`src/rtl/approx_mult_sweep_ctrl.sv`:
```
// approx_mult_sweep_ctrl: walks every signed 8x8 operand pair through an external approximate
// multiplier and accumulates error statistics against the exact product.
// Latency: first pair on mult_a/mult_b one cycle after start; done MULT_LAT+1 cycles after last pair.
// Backpressure: none in pipelined mode; with SWEEP_STREAM_EN each record stalls until rec_ready.
// Ports: clk, rst_n (async, active-low); start/abort in; busy/done out; mult_a/mult_b out,
//        mult_out in; err_cnt, max_abs_err, worst_a/worst_b, sum_abs_err, err_sum statistics out.
// Optional macro SWEEP_STREAM_EN: one pair at a time, each result emitted as a per-pair record
//        on rec_valid/rec_ready with rec_a, rec_b, rec_out, rec_err.
module approx_mult_sweep_ctrl #(
  parameter int MULT_LAT = 0
) (
  input  logic               clk,
  input  logic               rst_n,
  input  logic               start,
  input  logic               abort,
  output logic               busy,
  output logic               done,
  output logic signed [7:0]  mult_a,
  output logic signed [7:0]  mult_b,
  input  logic signed [15:0] mult_out,
  output logic [16:0]        err_cnt,
  output logic [15:0]        max_abs_err,
  output logic signed [7:0]  worst_a,
  output logic signed [7:0]  worst_b,
  output logic [31:0]        sum_abs_err,
  output logic signed [32:0] err_sum
`ifdef SWEEP_STREAM_EN
  ,
  output logic               rec_valid,
  input  logic               rec_ready,
  output logic signed [7:0]  rec_a,
  output logic signed [7:0]  rec_b,
  output logic signed [15:0] rec_out,
  output logic signed [16:0] rec_err
`endif
);

  typedef enum logic [1:0] {IDLE, RUN, DRAIN} state_t;

  localparam logic signed [7:0] OP_MIN = 8'sh80;
  localparam logic signed [7:0] OP_MAX = 8'sh7f;

  state_t             state;
  logic signed [7:0]  cap_a;
  logic signed [7:0]  cap_b;
  logic               cap_vld;
  logic signed [15:0] ext_a;
  logic signed [15:0] ext_b;
  logic signed [15:0] exact;
  logic signed [16:0] err;
  logic [15:0]        abs_err;
  logic               accept;
  logic               cap_en;
  logic               on_last;

  assign accept  = (state == IDLE) && start && !abort;
  // A capture landing on the abort edge belongs to a discarded in-flight pair.
  assign cap_en  = cap_vld && !(busy && abort);
  assign on_last = (mult_a == OP_MAX) && (mult_b == OP_MAX);

  always_comb begin
    ext_a   = {{8{cap_a[7]}}, cap_a};
    ext_b   = {{8{cap_b[7]}}, cap_b};
    exact   = ext_a * ext_b;
    err     = {mult_out[15], mult_out} - {exact[15], exact};
    // |err| never exceeds 49152, so the low 16 bits of the negation are exact.
    abs_err = err[16] ? (~err[15:0] + 16'd1) : err[15:0];
  end

  // Statistics: cleared on an accepted start, otherwise held between sweeps.
  always_ff @(posedge clk or negedge rst_n) begin
    if (!rst_n) begin
      err_cnt     <= '0;
      max_abs_err <= '0;
      worst_a     <= '0;
      worst_b     <= '0;
      sum_abs_err <= '0;
      err_sum     <= '0;
    end else if (accept) begin
      err_cnt     <= '0;
      max_abs_err <= '0;
      worst_a     <= '0;
      worst_b     <= '0;
      sum_abs_err <= '0;
      err_sum     <= '0;
    end else if (cap_en) begin
      if (err != 17'sd0) err_cnt <= err_cnt + 17'd1;
      sum_abs_err <= sum_abs_err + {16'd0, abs_err};
      err_sum     <= err_sum + {{16{err[16]}}, err};
      // Strictly greater keeps the first pair that reached the maximum.
      if (abs_err > max_abs_err) begin
        max_abs_err <= abs_err;
        worst_a     <= cap_a;
        worst_b     <= cap_b;
      end
    end
  end

`ifndef SWEEP_STREAM_EN
  logic iss_vld;
  logic iss_last;
  logic cap_last;

  assign iss_vld  = (state == RUN);
  assign iss_last = iss_vld && on_last;

  // Operand/valid delay line so each product is scored against the pair that produced it.
  if (MULT_LAT == 0) begin : g_direct
    assign cap_a    = mult_a;
    assign cap_b    = mult_b;
    assign cap_vld  = iss_vld;
    assign cap_last = iss_last;
  end else begin : g_delay
    logic signed [7:0]   a_dly [MULT_LAT];
    logic signed [7:0]   b_dly [MULT_LAT];
    logic [MULT_LAT-1:0] vld_dly;
    logic [MULT_LAT-1:0] last_dly;
    logic                flush;

    assign flush = busy && abort;

    always_ff @(posedge clk or negedge rst_n) begin
      if (!rst_n) begin
        for (int i = 0; i < MULT_LAT; i++) begin
          a_dly[i] <= '0;
          b_dly[i] <= '0;
        end
        vld_dly  <= '0;
        last_dly <= '0;
      end else begin
        a_dly[0]    <= mult_a;
        b_dly[0]    <= mult_b;
        vld_dly[0]  <= iss_vld && !flush;
        last_dly[0] <= iss_last;
        for (int i = 1; i < MULT_LAT; i++) begin
          a_dly[i]    <= a_dly[i-1];
          b_dly[i]    <= b_dly[i-1];
          vld_dly[i]  <= vld_dly[i-1] && !flush;
          last_dly[i] <= last_dly[i-1];
        end
      end
    end

    assign cap_a    = a_dly[MULT_LAT-1];
    assign cap_b    = b_dly[MULT_LAT-1];
    assign cap_vld  = vld_dly[MULT_LAT-1];
    assign cap_last = last_dly[MULT_LAT-1];
  end

  always_ff @(posedge clk or negedge rst_n) begin
    if (!rst_n) begin
      state  <= IDLE;
      busy   <= 1'b0;
      done   <= 1'b0;
      mult_a <= '0;
      mult_b <= '0;
    end else begin
      done <= 1'b0;
      case (state)
        IDLE: begin
          if (accept) begin
            state  <= RUN;
            busy   <= 1'b1;
            mult_a <= OP_MIN;
            mult_b <= OP_MIN;
          end
        end
        default: begin
          if (abort) begin
            state  <= IDLE;
            busy   <= 1'b0;
            mult_a <= '0;
            mult_b <= '0;
          end else begin
            if (state == RUN) begin
              if (on_last) begin
                state  <= DRAIN;
                mult_a <= '0;
                mult_b <= '0;
              end else begin
                mult_b <= mult_b + 8'sd1;
                if (mult_b == OP_MAX) mult_a <= mult_a + 8'sd1;
              end
            end
            // With MULT_LAT=0 the last capture coincides with the last issue, skipping DRAIN.
            if (cap_vld && cap_last) begin
              state <= IDLE;
              busy  <= 1'b0;
              done  <= 1'b1;
            end
          end
        end
      endcase
    end
  end
`else
  localparam logic [1:0] LAT_CNT = 2'(MULT_LAT);
  logic [1:0] wait_cnt;

  // The pair is held on the bus until its record is accepted, so no delay line is needed.
  assign cap_a   = mult_a;
  assign cap_b   = mult_b;
  assign cap_vld = (state == RUN) && !rec_valid && (wait_cnt == LAT_CNT);

  always_ff @(posedge clk or negedge rst_n) begin
    if (!rst_n) begin
      state     <= IDLE;
      busy      <= 1'b0;
      done      <= 1'b0;
      mult_a    <= '0;
      mult_b    <= '0;
      wait_cnt  <= '0;
      rec_valid <= 1'b0;
      rec_a     <= '0;
      rec_b     <= '0;
      rec_out   <= '0;
      rec_err   <= '0;
    end else begin
      done <= 1'b0;
      case (state)
        IDLE: begin
          if (accept) begin
            state     <= RUN;
            busy      <= 1'b1;
            mult_a    <= OP_MIN;
            mult_b    <= OP_MIN;
            wait_cnt  <= '0;
            rec_valid <= 1'b0;
          end
        end
        default: begin
          if (abort) begin
            state     <= IDLE;
            busy      <= 1'b0;
            mult_a    <= '0;
            mult_b    <= '0;
            wait_cnt  <= '0;
            rec_valid <= 1'b0;
          end else if (!rec_valid) begin
            if (cap_vld) begin
              rec_valid <= 1'b1;
              rec_a     <= mult_a;
              rec_b     <= mult_b;
              rec_out   <= mult_out;
              rec_err   <= err;
              if (on_last) state <= DRAIN;
            end else if (state == RUN) begin
              wait_cnt <= wait_cnt + 2'd1;
            end
          end else if (rec_ready) begin
            rec_valid <= 1'b0;
            wait_cnt  <= '0;
            if (state == DRAIN) begin
              state  <= IDLE;
              busy   <= 1'b0;
              done   <= 1'b1;
              mult_a <= '0;
              mult_b <= '0;
            end else begin
              mult_b <= mult_b + 8'sd1;
              if (mult_b == OP_MAX) mult_a <= mult_a + 8'sd1;
            end
          end
        end
      endcase
    end
  end
`endif

endmodule

```
`config.mk`:
```
export PLATFORM = asap7
export DESIGN_NAME = approx_mult_sweep_ctrl
export DESIGN_NICKNAME = d
export VERILOG_FILES = /design/src/rtl/approx_mult_sweep_ctrl.sv
export SDC_FILE = /design/constraint.sdc
export NUM_CORES = 1
export LEC_CHECK = 0
export BUFFER_PORTS_ARGS = -buffer_cell BUFx2_ASAP7_75t_R
export CAP_MARGIN = 10
export CORE_UTILIZATION = 50
export CORNER = BC
export DETAILED_ROUTE_END_ITERATION = 10
export PLACE_DENSITY = 0.69
export RECOVER_POWER = 50
export SKIP_CTS_REPAIR_TIMING = 1
export SLEW_MARGIN = 10
export SYNTH_ARGS = -nofsm -noshare
export SYNTH_HDL_FRONTEND = slang
export SYNTH_SLANG_ARGS = --single-unit
```
`constraint.sdc`:
```
# times in ps, capacitances in fF
create_clock -name clk -period 1590 [get_ports clk]
set_clock_uncertainty 10 [all_clocks]
set_input_delay 159 -clock clk [delete_from_list [all_inputs] [get_ports clk]]
set_output_delay 159 -clock clk [all_outputs]
set_load 5 [all_outputs]
```
==> impl_metrics.csv, run 1 <==
group,metric,value,unit
clock_tree,cts.sinks,133,
grt,grt_pass1_wl,7580,um
final_layout,drive_gt1_frac,0.323,
yosys,synth-compound-area-share,0.225,
setup_path,end_kind,"flip-flop",
setup_path,crit_start,"mult_b[0]$_DFFE_PN0P_",
timing,rsz0062_at_grt,"no",
timing,relSlewSlack,-0.0232,
floorplan,initial_core_util,0.507,
floorplan,top_level_ports,152,
timing,timing.hold.ws,30.0,ps
setup_path,cp_common_cell,"FAx1",
route,routedWlPerCell,2.39,um
route,viasPerCell,7.98,
setup_path,worst_ep_arrival_time,1216,ps
yosys,seq_area_frac_synth,0.246,
final_layout,nets,1970,
grt,overflow,0,
timing,timing.setup.tns,0,ps
yosys,synth_common_cells,"INVx1, DFFASRHQNx1, AO21x1, AND3x1, XNOR2x2",
floorplan,core_area,404,um^2
timing,drv_slew,17,
status,status,"complete, but fails checks",
route,routed_wl,4870,um
min_path,hp-start,"err_sum[3]$_DFFE_PN0P_",
placed_design,gp_congestion,0.558,
route,m3_length,2490,um
final_layout,antenna_cells,0,
yosys,synth-simple-area-share,0.265,
yosys,synth_area_leaders,"DFFASRHQNx1, FAx1, XNOR2x2",
yosys,syn_avg_cell_area,0.122,um^2
floorplan,dieArea,494,um^2
grt,grt_max_degree,86,
yosys,yosysMostFrequentCell,"INVx1",
yosys,ys_seq_elements,133,
timing,worst_pin_slew,327,ps
yosys,netlist_instances,1676,
yosys,synthArstFlopShare,1.00,
grt,grt_util_all_layers,0.120,
route,antenna_left,0,
grt,grt_pass1_vias,14500,
setup_path,critical_path_class,"reg -> reg",
yosys,synth-xor-area-share,0.0786,
yosys,synth_top_area_frac,0.246,
setup_path,cp.required,1632,ps
setup_path,critPathMaxFanout,46,
timing,period_minus_slack,1174,ps
clock_tree,cts_buffers,17,
status,violations,"slew limit",
yosys,synth_comb_area_leader,"simple AND/OR/NAND/NOR gates",
clock_tree,cts_buffer_depth,2,
min_path,hold_path_class,"reg -> reg",
floorplan,die_h,22.2,um
yosys,synth-adder-area-share,0.0897,
timing,finalHoldViolCount,0,
timing,finalCritPeriodShare,0.738,
route,drt-initial-drc-count,482,
flow_run,cap_violations,0,
route,drc,0,
clock_tree,cts_root_buffer,"BUFx4",
route,m2_length,1800,um
yosys,ys.flop_type,"DFFASRHQNx1",
final_layout,nFillCells,2259,
yosys,synth.largest_area_cell,"DFFASRHQNx1",
yosys,synth_warnings,1,
placed_design,post-dp-hpwl,3660,um
clock_tree,clk_pin_slew_worst_paths,13,ps
placed_design,numPortBuffers,151,
route,via_count,16300,
route,wl_m4,453,um
clock_tree,insertion_delay,69,ps
clock_tree,cts_max_level,4,
setup_path,reg2reg_slack,416,ps
setup_path,r2r_cells,29,
timing,setup_viol,0,
floorplan,die_w,22.2,um
yosys,ys_types,50,
final_layout,area_growth,8.98,%
min_path,hold_end,"err_sum[3]$_DFFE_PN0P_",
yosys,synth_area,205,um^2
setup_path,reg2reg_to,"sum_abs_err[20]$_DFFE_PN0P_",
setup_path,cp_slowest_cell,"FAx1",
route,dr.pass1.iters,4,
floorplan,rows,74,
min_path,hold_path_depth,1,
setup_path,reg2reg_from,"mult_b[0]$_DFFE_PN0P_",
timing,max_freq,852,MHz
setup_path,start_kind,"flip-flop",
setup_path,slowest_delay,142,ps
clock_tree,cts_tree,"built",
## sequential cells by signal, indices dropped and copies added, names as in the netlist
name,cells
done,1
sum_abs_err,32
mult_b,8
err_cnt,17
worst_a,8
max_abs_err,16
busy,1
mult_a,8
state,1
err_sum,33
worst_b,8
## kinds of logic after synthesis
| logic type | Yosys count |
|---|---|
| fa+ha+maj | 101 |
| other cells | 1 |
| flops | 133 |
| compound gates | 405 |
| xor+xnor | 100 |
| buf+inv | 352 |
| simple gates | 584 |
## stage by stage
| step | std cells | worst slack (ps) | cell area [um^2] | utilization |
|---|---|---|---|---|
| 6_report | 2041 | 416 | 223 | 0.552 |
| 2_1_floorplan | 1808 | 601 | 210 | - |
| 3_5_place_dp | 2009 | 421 | 218 | 0.540 |
| 5_1_grt | 2041 | 373 | 223 | 0.552 |
| 3_3_place_gp | 2009 | 442 | 218 | 0.540 |
| 4_1_cts | 2041 | 420 | 223 | 0.553 |
## worst max-delay path: cells and delay by family (launching register included)
kind	cells	cell delay [ps]
buf+inv	3	81
xor+xnor	4	161
flops	1	93
simple gates	6	150
fa+ha+maj	6	377
compound gates	10	274
## layout make-up
cell class	count	area, um^2	area share
clock buffers	20	3.79	0.0170
repair buffers	155	11.3	0.0508
well taps	148	4.32	0.0194
clock inverters	12	1.37	0.00615
multi-input cells	1190	135	0.605
inverters	250	11.0	0.0495
tie cells	133	5.82	0.0261
flip-flops and latches	133	50.4	0.226
## how the worst max path moves through the flow
stage / to / slack (ps) / cells past startpoint
global route: sum_abs_err[24]$_DFFE_PN0P_ / 373 / 29
finish: sum_abs_err[20]$_DFFE_PN0P_ / 416 / 29
floorplan: sum_abs_err[20]$_DFFE_PN0P_ / 601 / 35
detailed placement: sum_abs_err[24]$_DFFE_PN0P_ / 421 / 29
CTS: sum_abs_err[22]$_DFFE_PN0P_ / 420 / 29
global placement: sum_abs_err[24]$_DFFE_PN0P_ / 442 / 29
## metal layers
metal  global-route usage  share of wire
M7                      0              0
M6                      0              0
M5                 0.0275          0.026
M4                 0.0213          0.093
M3                  0.251           0.51
M2                  0.283           0.37
## cell usage in the layout, fill, tap and decap left out, types with 9 or more instances in the layout
cell / instances
OR3x1: 82
MAJx2: 31
DFFASRHQNx1: 133
OR5x1: 20
BUFx2: 155
XNOR2x2: 86
AOI21x1: 21
BUFx10: 16
OR2x2: 84
TIEHIx1: 133
OA211x2: 69
NAND3x1: 9
AO22x1: 16
AO21x1: 111
OR4x1: 46
AND4x1: 35
OAI21x1: 64
AO32x1: 13
OA21x2: 60
AND5x1: 12
NAND2x1: 79
XOR2x2: 11
NOR2x1: 68
AND3x1: 87
AND2x2: 54
INVx1: 246
FAx1: 70
Power of run 1 is left out: the tool's default activity adds up to more than one toggle a clock period on the data nets, which glitch-free logic cannot reach.
==> inputs of run 2 (changes only) <==
--- a/config.mk
+++ b/config.mk
@@ -10,7 +10,7 @@
 export CORE_UTILIZATION = 50
 export CORNER = BC
 export DETAILED_ROUTE_END_ITERATION = 10
-export PLACE_DENSITY = 0.69
+export PLACE_DENSITY = 0.72
 export RECOVER_POWER = 50
 export SKIP_CTS_REPAIR_TIMING = 1
 export SLEW_MARGIN = 10
==> constraint.sdc (replaced) <==
# times in ps, capacitances in fF
create_clock -name clk -period 988 [get_ports clk]
set_clock_uncertainty 10 [all_clocks]
set_input_delay 98.8 -clock clk [delete_from_list [all_inputs] [get_ports clk]]
set_output_delay 98.8 -clock clk [all_outputs]
set_load 5 [all_outputs]
==> run 2 against run 1 <==
  * The run ends with capacitance limit, slew limit unresolved
  * Non-clock buffer count increased by 45
  * Die area unchanged
  * Hold slack worse by 0.41 ps
  * Final area rose by 1.7%
  * Register-to-register slack worse by 390 ps
  * Flip-flop and latch count unchanged
  * Count of clock-buffer cells in the layout did not move
  * Utilization rose by 0.94 points
  * Critical path depth is 4 higher
  * Worst setup slack got worse by 390 ps
  * Routed wire length rose by 1.5%
  * Final cell count rose by 2.2%
==> impl_metrics.csv, run 2 (same netlist as run 1, synthesis figures left out) <==
group,metric,value,unit
grt,grt_util_all_layers,0.122,
clock_tree,cts_root_buffer,"BUFx4",
clock_tree,cts_buffers,17,
timing,max_freq,1040,MHz
route,routed_wl,4950,um
flow_run,cap_violations,1,
grt,overflow,0,
floorplan,initial_core_util,0.507,
route,antenna_left,0,
final_layout,largest_reg_flops,33,
timing,relSlewSlack,-0.294,
setup_path,critical_path_class,"reg -> reg",
final_layout,nets,2015,
final_layout,top_regs,"err_sum: 33 flops, sum_abs_err: 32 flops, err_cnt: 17 flops",
setup_path,worst_ep_arrival_time,1000,ps
clock_tree,insertion_delay,69,ps
floorplan,dieArea,494,um^2
min_path,hold_path_class,"reg -> reg",
floorplan,core_area,404,um^2
setup_path,end_kind,"flip-flop",
final_layout,multi_input_area,135,um^2
clock_tree,cts.sinks,133,
setup_path,start_kind,"flip-flop",
clock_tree,cts_tree,"built",
route,dr.pass1.iters,6,
placed_design,gp_congestion,0.572,
clock_tree,clk_pin_slew_worst_paths,13,ps
setup_path,critPathMaxFanout,20,
floorplan,die_h,22.2,um
final_layout,final_util,0.562,
final_layout,regMostFlops,"err_sum",
timing,rsz0062_at_grt,"no",
placed_design,post-dp-hpwl,3700,um
timing,period_minus_slack,959,ps
timing,finalCritPeriodShare,0.971,
route,via_count,16400,
status,status,"complete, but fails checks",
final_layout,antenna_cells,0,
grt,grt_pass1_vias,14600,
timing,drv_slew,45,
setup_path,cp_slowest_cell,"FAx1",
floorplan,top_level_ports,152,
placed_design,place_worst_setup_slack,-10.5,ps
setup_path,cp_common_cell,"FAx1",
final_layout,final_common_cell,"INVx1",
floorplan,rows,74,
final_layout,area_growth,10.8,%
floorplan,die_w,22.2,um
status,violations,"capacitance limit, slew limit",
timing,finalHoldViolCount,0,
grt,grt_pass1_wl,7660,um
setup_path,slowest_delay,54,ps
clock_tree,cts_buffer_depth,2,
setup_path,cp.required,1029,ps
final_layout,drive_gt1_frac,0.338,
timing,timing.final.ws_setup,29.0,ps
timing,worst_pin_slew,414,ps
final_layout,mostFrequentLayoutCells,"INVx1, BUFx2, DFFASRHQNx1, TIEHIx1, AO21x1",
route,viasPerCell,7.88,
placed_design,numPortBuffers,151,
grt,grt_max_degree,73,
route,drc,0,
final_layout,nFillCells,2225,
final_layout,final-seq-area,50.4,um^2
timing,setup_viol,0,
clock_tree,cts_max_level,4,
route,routedWlPerCell,2.37,um
route,drt-initial-drc-count,525,
## run 2: cell types whose count changed in the layout (fill, tap and decap cells not counted), sizes merged
cell     delta
BUF        +45
INV         +1
CKINVDC     -1
## run 2: final timing paths
kind | depth (start not counted) | slack [ps] | from | end
max reg2reg | 33 | 29 | mult_b[0]$_DFFE_PN0P_ | sum_abs_err[24]$_DFFE_PN0P_
max in group asynchronous | 2 | 718 | rst_n | mult_b[5]$_DFFE_PN0P_
min | 1 | 30 | err_sum[1]$_DFFE_PN0P_ | err_sum[1]$_DFFE_PN0P_
min in group asynchronous | 1 | 61 | rst_n | err_cnt[15]$_DFFE_PN0P_
min reg2reg | 1 | 30 | err_sum[1]$_DFFE_PN0P_ | err_sum[1]$_DFFE_PN0P_
max | 33 | 29 | mult_b[0]$_DFFE_PN0P_ | sum_abs_err[24]$_DFFE_PN0P_
## run 2: layout make-up
type / count / area share
Multi-Input combinational cell: 1190 / 0.595
Sequential cell: 133 / 0.222
Timing Repair Buffer: 200 / 0.0673
Inverter: 250 / 0.0487
Tie cell: 133 / 0.0257
Tap cell: 148 / 0.0190
Clock buffer: 20 / 0.0172
Clock inverter: 12 / 0.00495
## run 2: metal layers
metal / track usage / vias to the layer above / share of wire / routed length, um
M7: 0 / - / 0 / 0
M6: 0 / 0 / 0 / 0
M5: 0.0238 / 0 / 0.023 / 112
M4: 0.0276 / 135 / 0.11 / 529
M3: 0.257 / 1150 / 0.52 / 2580
M2: 0.282 / 9191 / 0.35 / 1720
M1: - / 5969 / - / -
## run 2: worst max-delay path, delay by kind of cell, from the launching register on
kind / cells / cell delay [ps]
XOR/XNOR: 3 / 81
AND/OR/NAND/NOR: 6 / 129
adder cells (fa/ha/maj): 8 / 280
AO/OA/AOI/OAI: 11 / 287
flip-flops: 1 / 45
buffers and inverters: 5 / 100
## run 2: through the flow
stage	area [um^2]	TNS [ps]	instances	hold WS, ps
after floorplan	210	0	1808	27.6
after global placement	220	-1.79	2034	28.6
after detailed placement	220	-38.7	2034	28.7
after CTS	225	-65.8	2066	29.3
after global routing	227	0	2086	30.4
final	227	0	2086	29.6
Power of run 2 is left out for the same reason.
==> inputs of run 3 (changes only) <==
--- a/config.mk
+++ b/config.mk
@@ -7,10 +7,11 @@
 export LEC_CHECK = 0
 export BUFFER_PORTS_ARGS = -buffer_cell BUFx2_ASAP7_75t_R
 export CAP_MARGIN = 10
-export CORE_UTILIZATION = 50
+export CORE_UTILIZATION = 29
 export CORNER = BC
 export DETAILED_ROUTE_END_ITERATION = 10
-export PLACE_DENSITY = 0.72
+export MAX_ROUTING_LAYER = M5
+export PLACE_DENSITY = 0.47
 export RECOVER_POWER = 50
 export SKIP_CTS_REPAIR_TIMING = 1
 export SLEW_MARGIN = 10
==> run 3 against run 2 <==
  * The run still ends with capacitance limit, slew limit unresolved
  * Critical endpoint is now sum_abs_err[20]$_DFFE_PN0P_
  * Hold slack got worse by 0.43 ps
  * Fmax up 0.21%
  * Non-clock buffer count is 5 higher
  * Largest cell class unchanged
  * Register-to-register slack better by 2 ps
  * Critical path depth is 1 higher
  * Sequential share of layout area down 0.50 points
  * Final area increased by 2.3%
  * Utilization shrank 23 points
  * Final cell count grew 4.9%
==> impl_metrics.csv, run 3 (same netlist as run 1, synthesis figures left out) <==
group,metric,value,unit
clock_tree,cts_tree,"built",
placed_design,numPortBuffers,151,
route,m2_length,2370,um
final_layout,antenna_cells,0,
setup_path,cp_common_cell,"FAx1",
placed_design,gp_congestion,0.628,
clock_tree,cts.sinks,133,
timing,period_minus_slack,957,ps
final_layout,area_growth,13.4,%
route,routed_wl,5730,um
flow_run,cap_violations,1,
timing,timing.hold.ws,29.2,ps
floorplan,dieArea,816,um^2
final_layout,largest_reg_flops,33,
min_path,hp-start,"err_sum[4]$_DFFE_PN0P_",
grt,grt_util_all_layers,0.109,
timing,max_freq,1040,MHz
grt,grt_pass1_wl,8560,um
grt,grt_max_degree,94,
min_path,hold_path_class,"reg -> reg",
route,dr.pass1.iters,4,
route,drt-initial-drc-count,427,
timing,worst_pin_slew,421,ps
clock_tree,cts_root_buffer,"BUFx8",
grt,grt_pass1_vias,14700,
route,wl_m4,331,um
final_layout,nets,2020,
min_path,hold_end,"err_sum[4]$_DFFE_PN0P_",
setup_path,worst_ep_arrival_time,992,ps
final_layout,final-seq-area,50.4,um^2
route,highest_layer,"M5",
final_layout,top_regs,"err_sum: 33 flops, sum_abs_err: 32 flops, err_cnt: 17 flops",
setup_path,cp.required,1023,ps
setup_path,reg2reg_to,"sum_abs_err[20]$_DFFE_PN0P_",
route,antenna_left,0,
timing,finalHoldViolCount,0,
floorplan,top_level_ports,152,
setup_path,r2r_cells,34,
setup_path,slowest_delay,62,ps
setup_path,cp_slowest_cell,"FAx1",
route,m3_length,2900,um
clock_tree,cts_max_level,4,
floorplan,initial_core_util,0.292,
setup_path,reg2reg_from,"mult_a[5]$_DFFE_PN0P_",
final_layout,regMostFlops,"err_sum",
setup_path,worst-path-buf-inv,7,
final_layout,mostFrequentLayoutCells,"INVx1, BUFx2, DFFASRHQNx1, TIEHIx1, AO21x1",
route,routedWlPerCell,2.62,um
setup_path,critPathMaxFanout,10,
clock_tree,cts_buffers,17,
clock_tree,clk_pin_slew_worst_paths,10,ps
status,violations,"capacitance limit, slew limit",
timing,setup_viol,0,
setup_path,start_kind,"flip-flop",
setup_path,critical_path_class,"reg -> reg",
setup_path,crit_family,"compound AO/OA/AOI/OAI gates",
floorplan,die_h,28.6,um
placed_design,post-dp-hpwl,4390,um
clock_tree,cts_buffer_depth,2,
timing,drv_slew,94,
route,via_count,16400,
floorplan,rows,98,
grt,overflow,0,
status,status,"complete, but fails checks",
final_layout,multi_input_area,135,um^2
final_layout,nFillCells,3561,
final_layout,drive_gt1_frac,0.340,
timing,rsz0062_at_grt,"no",
timing,relSlewSlack,-0.317,
min_path,hold_path_depth,1,
setup_path,reg2reg_slack,31,ps
final_layout,final_common_cell,"INVx1",
floorplan,die_w,28.6,um
route,drc,0,
floorplan,core_area,702,um^2
clock_tree,insertion_delay,68,ps
setup_path,end_kind,"flip-flop",
route,viasPerCell,7.51,
timing,finalCritPeriodShare,0.969,
run 3: area by class of cell:
| class | count | area share |
|---|---|---|
| multi-input cells | 1190 | 0.581 |
| flip-flops and latches | 133 | 0.217 |
| repair buffers | 205 | 0.0681 |
| inverters | 250 | 0.0476 |
| well taps | 246 | 0.0309 |
| clock buffers | 21 | 0.0257 |
| tie cells | 133 | 0.0251 |
| clock inverters | 10 | 0.00371 |
run 3: metal layers:
layer / vias up / track usage
M2: 9579 / 0.198
M5: 0 / 0.0184
M4: 127 / 0.0170
M1: 5976 / -
M3: 760 / 0.172
M7: - / -
M6: 0 / -
run 3: worst max-delay path by stage:
stage	startpoint	end	slack [ps]	cells past startpoint
finish	mult_a[5]$_DFFE_PN0P_	sum_abs_err[20]$_DFFE_PN0P_	31	34
global route	mult_a[4]$_DFFE_PN0P_	sum_abs_err[20]$_DFFE_PN0P_	1	34
CTS	mult_a[5]$_DFFE_PN0P_	sum_abs_err[20]$_DFFE_PN0P_	-16	33
detailed placement	mult_a[5]$_DFFE_PN0P_	sum_abs_err[22]$_DFFE_PN0P_	-6	33
global placement	mult_a[5]$_DFFE_PN0P_	sum_abs_err[22]$_DFFE_PN0P_	6	33
floorplan	mult_b[3]$_DFFE_PN0P_	sum_abs_err[20]$_DFFE_PN0P_	1	35
run 3: through the flow:
stage | cell area (um^2) | utilization | cells | TNS (ps) | setup slack [ps]
6_report | 232 | 0.331 | 2188 | 0 | 31.0
4_1_cts | 231 | 0.329 | 2171 | -83.3 | -15.9
5_1_grt | 232 | 0.331 | 2188 | 0 | 1.29
2_1_floorplan | 210 | - | 1808 | 0 | 0.994
3_3_place_gp | 224 | 0.319 | 2140 | 0 | 5.56
3_5_place_dp | 224 | 0.319 | 2140 | -22.3 | -5.79
Power of run 3 is left out for the same reason.
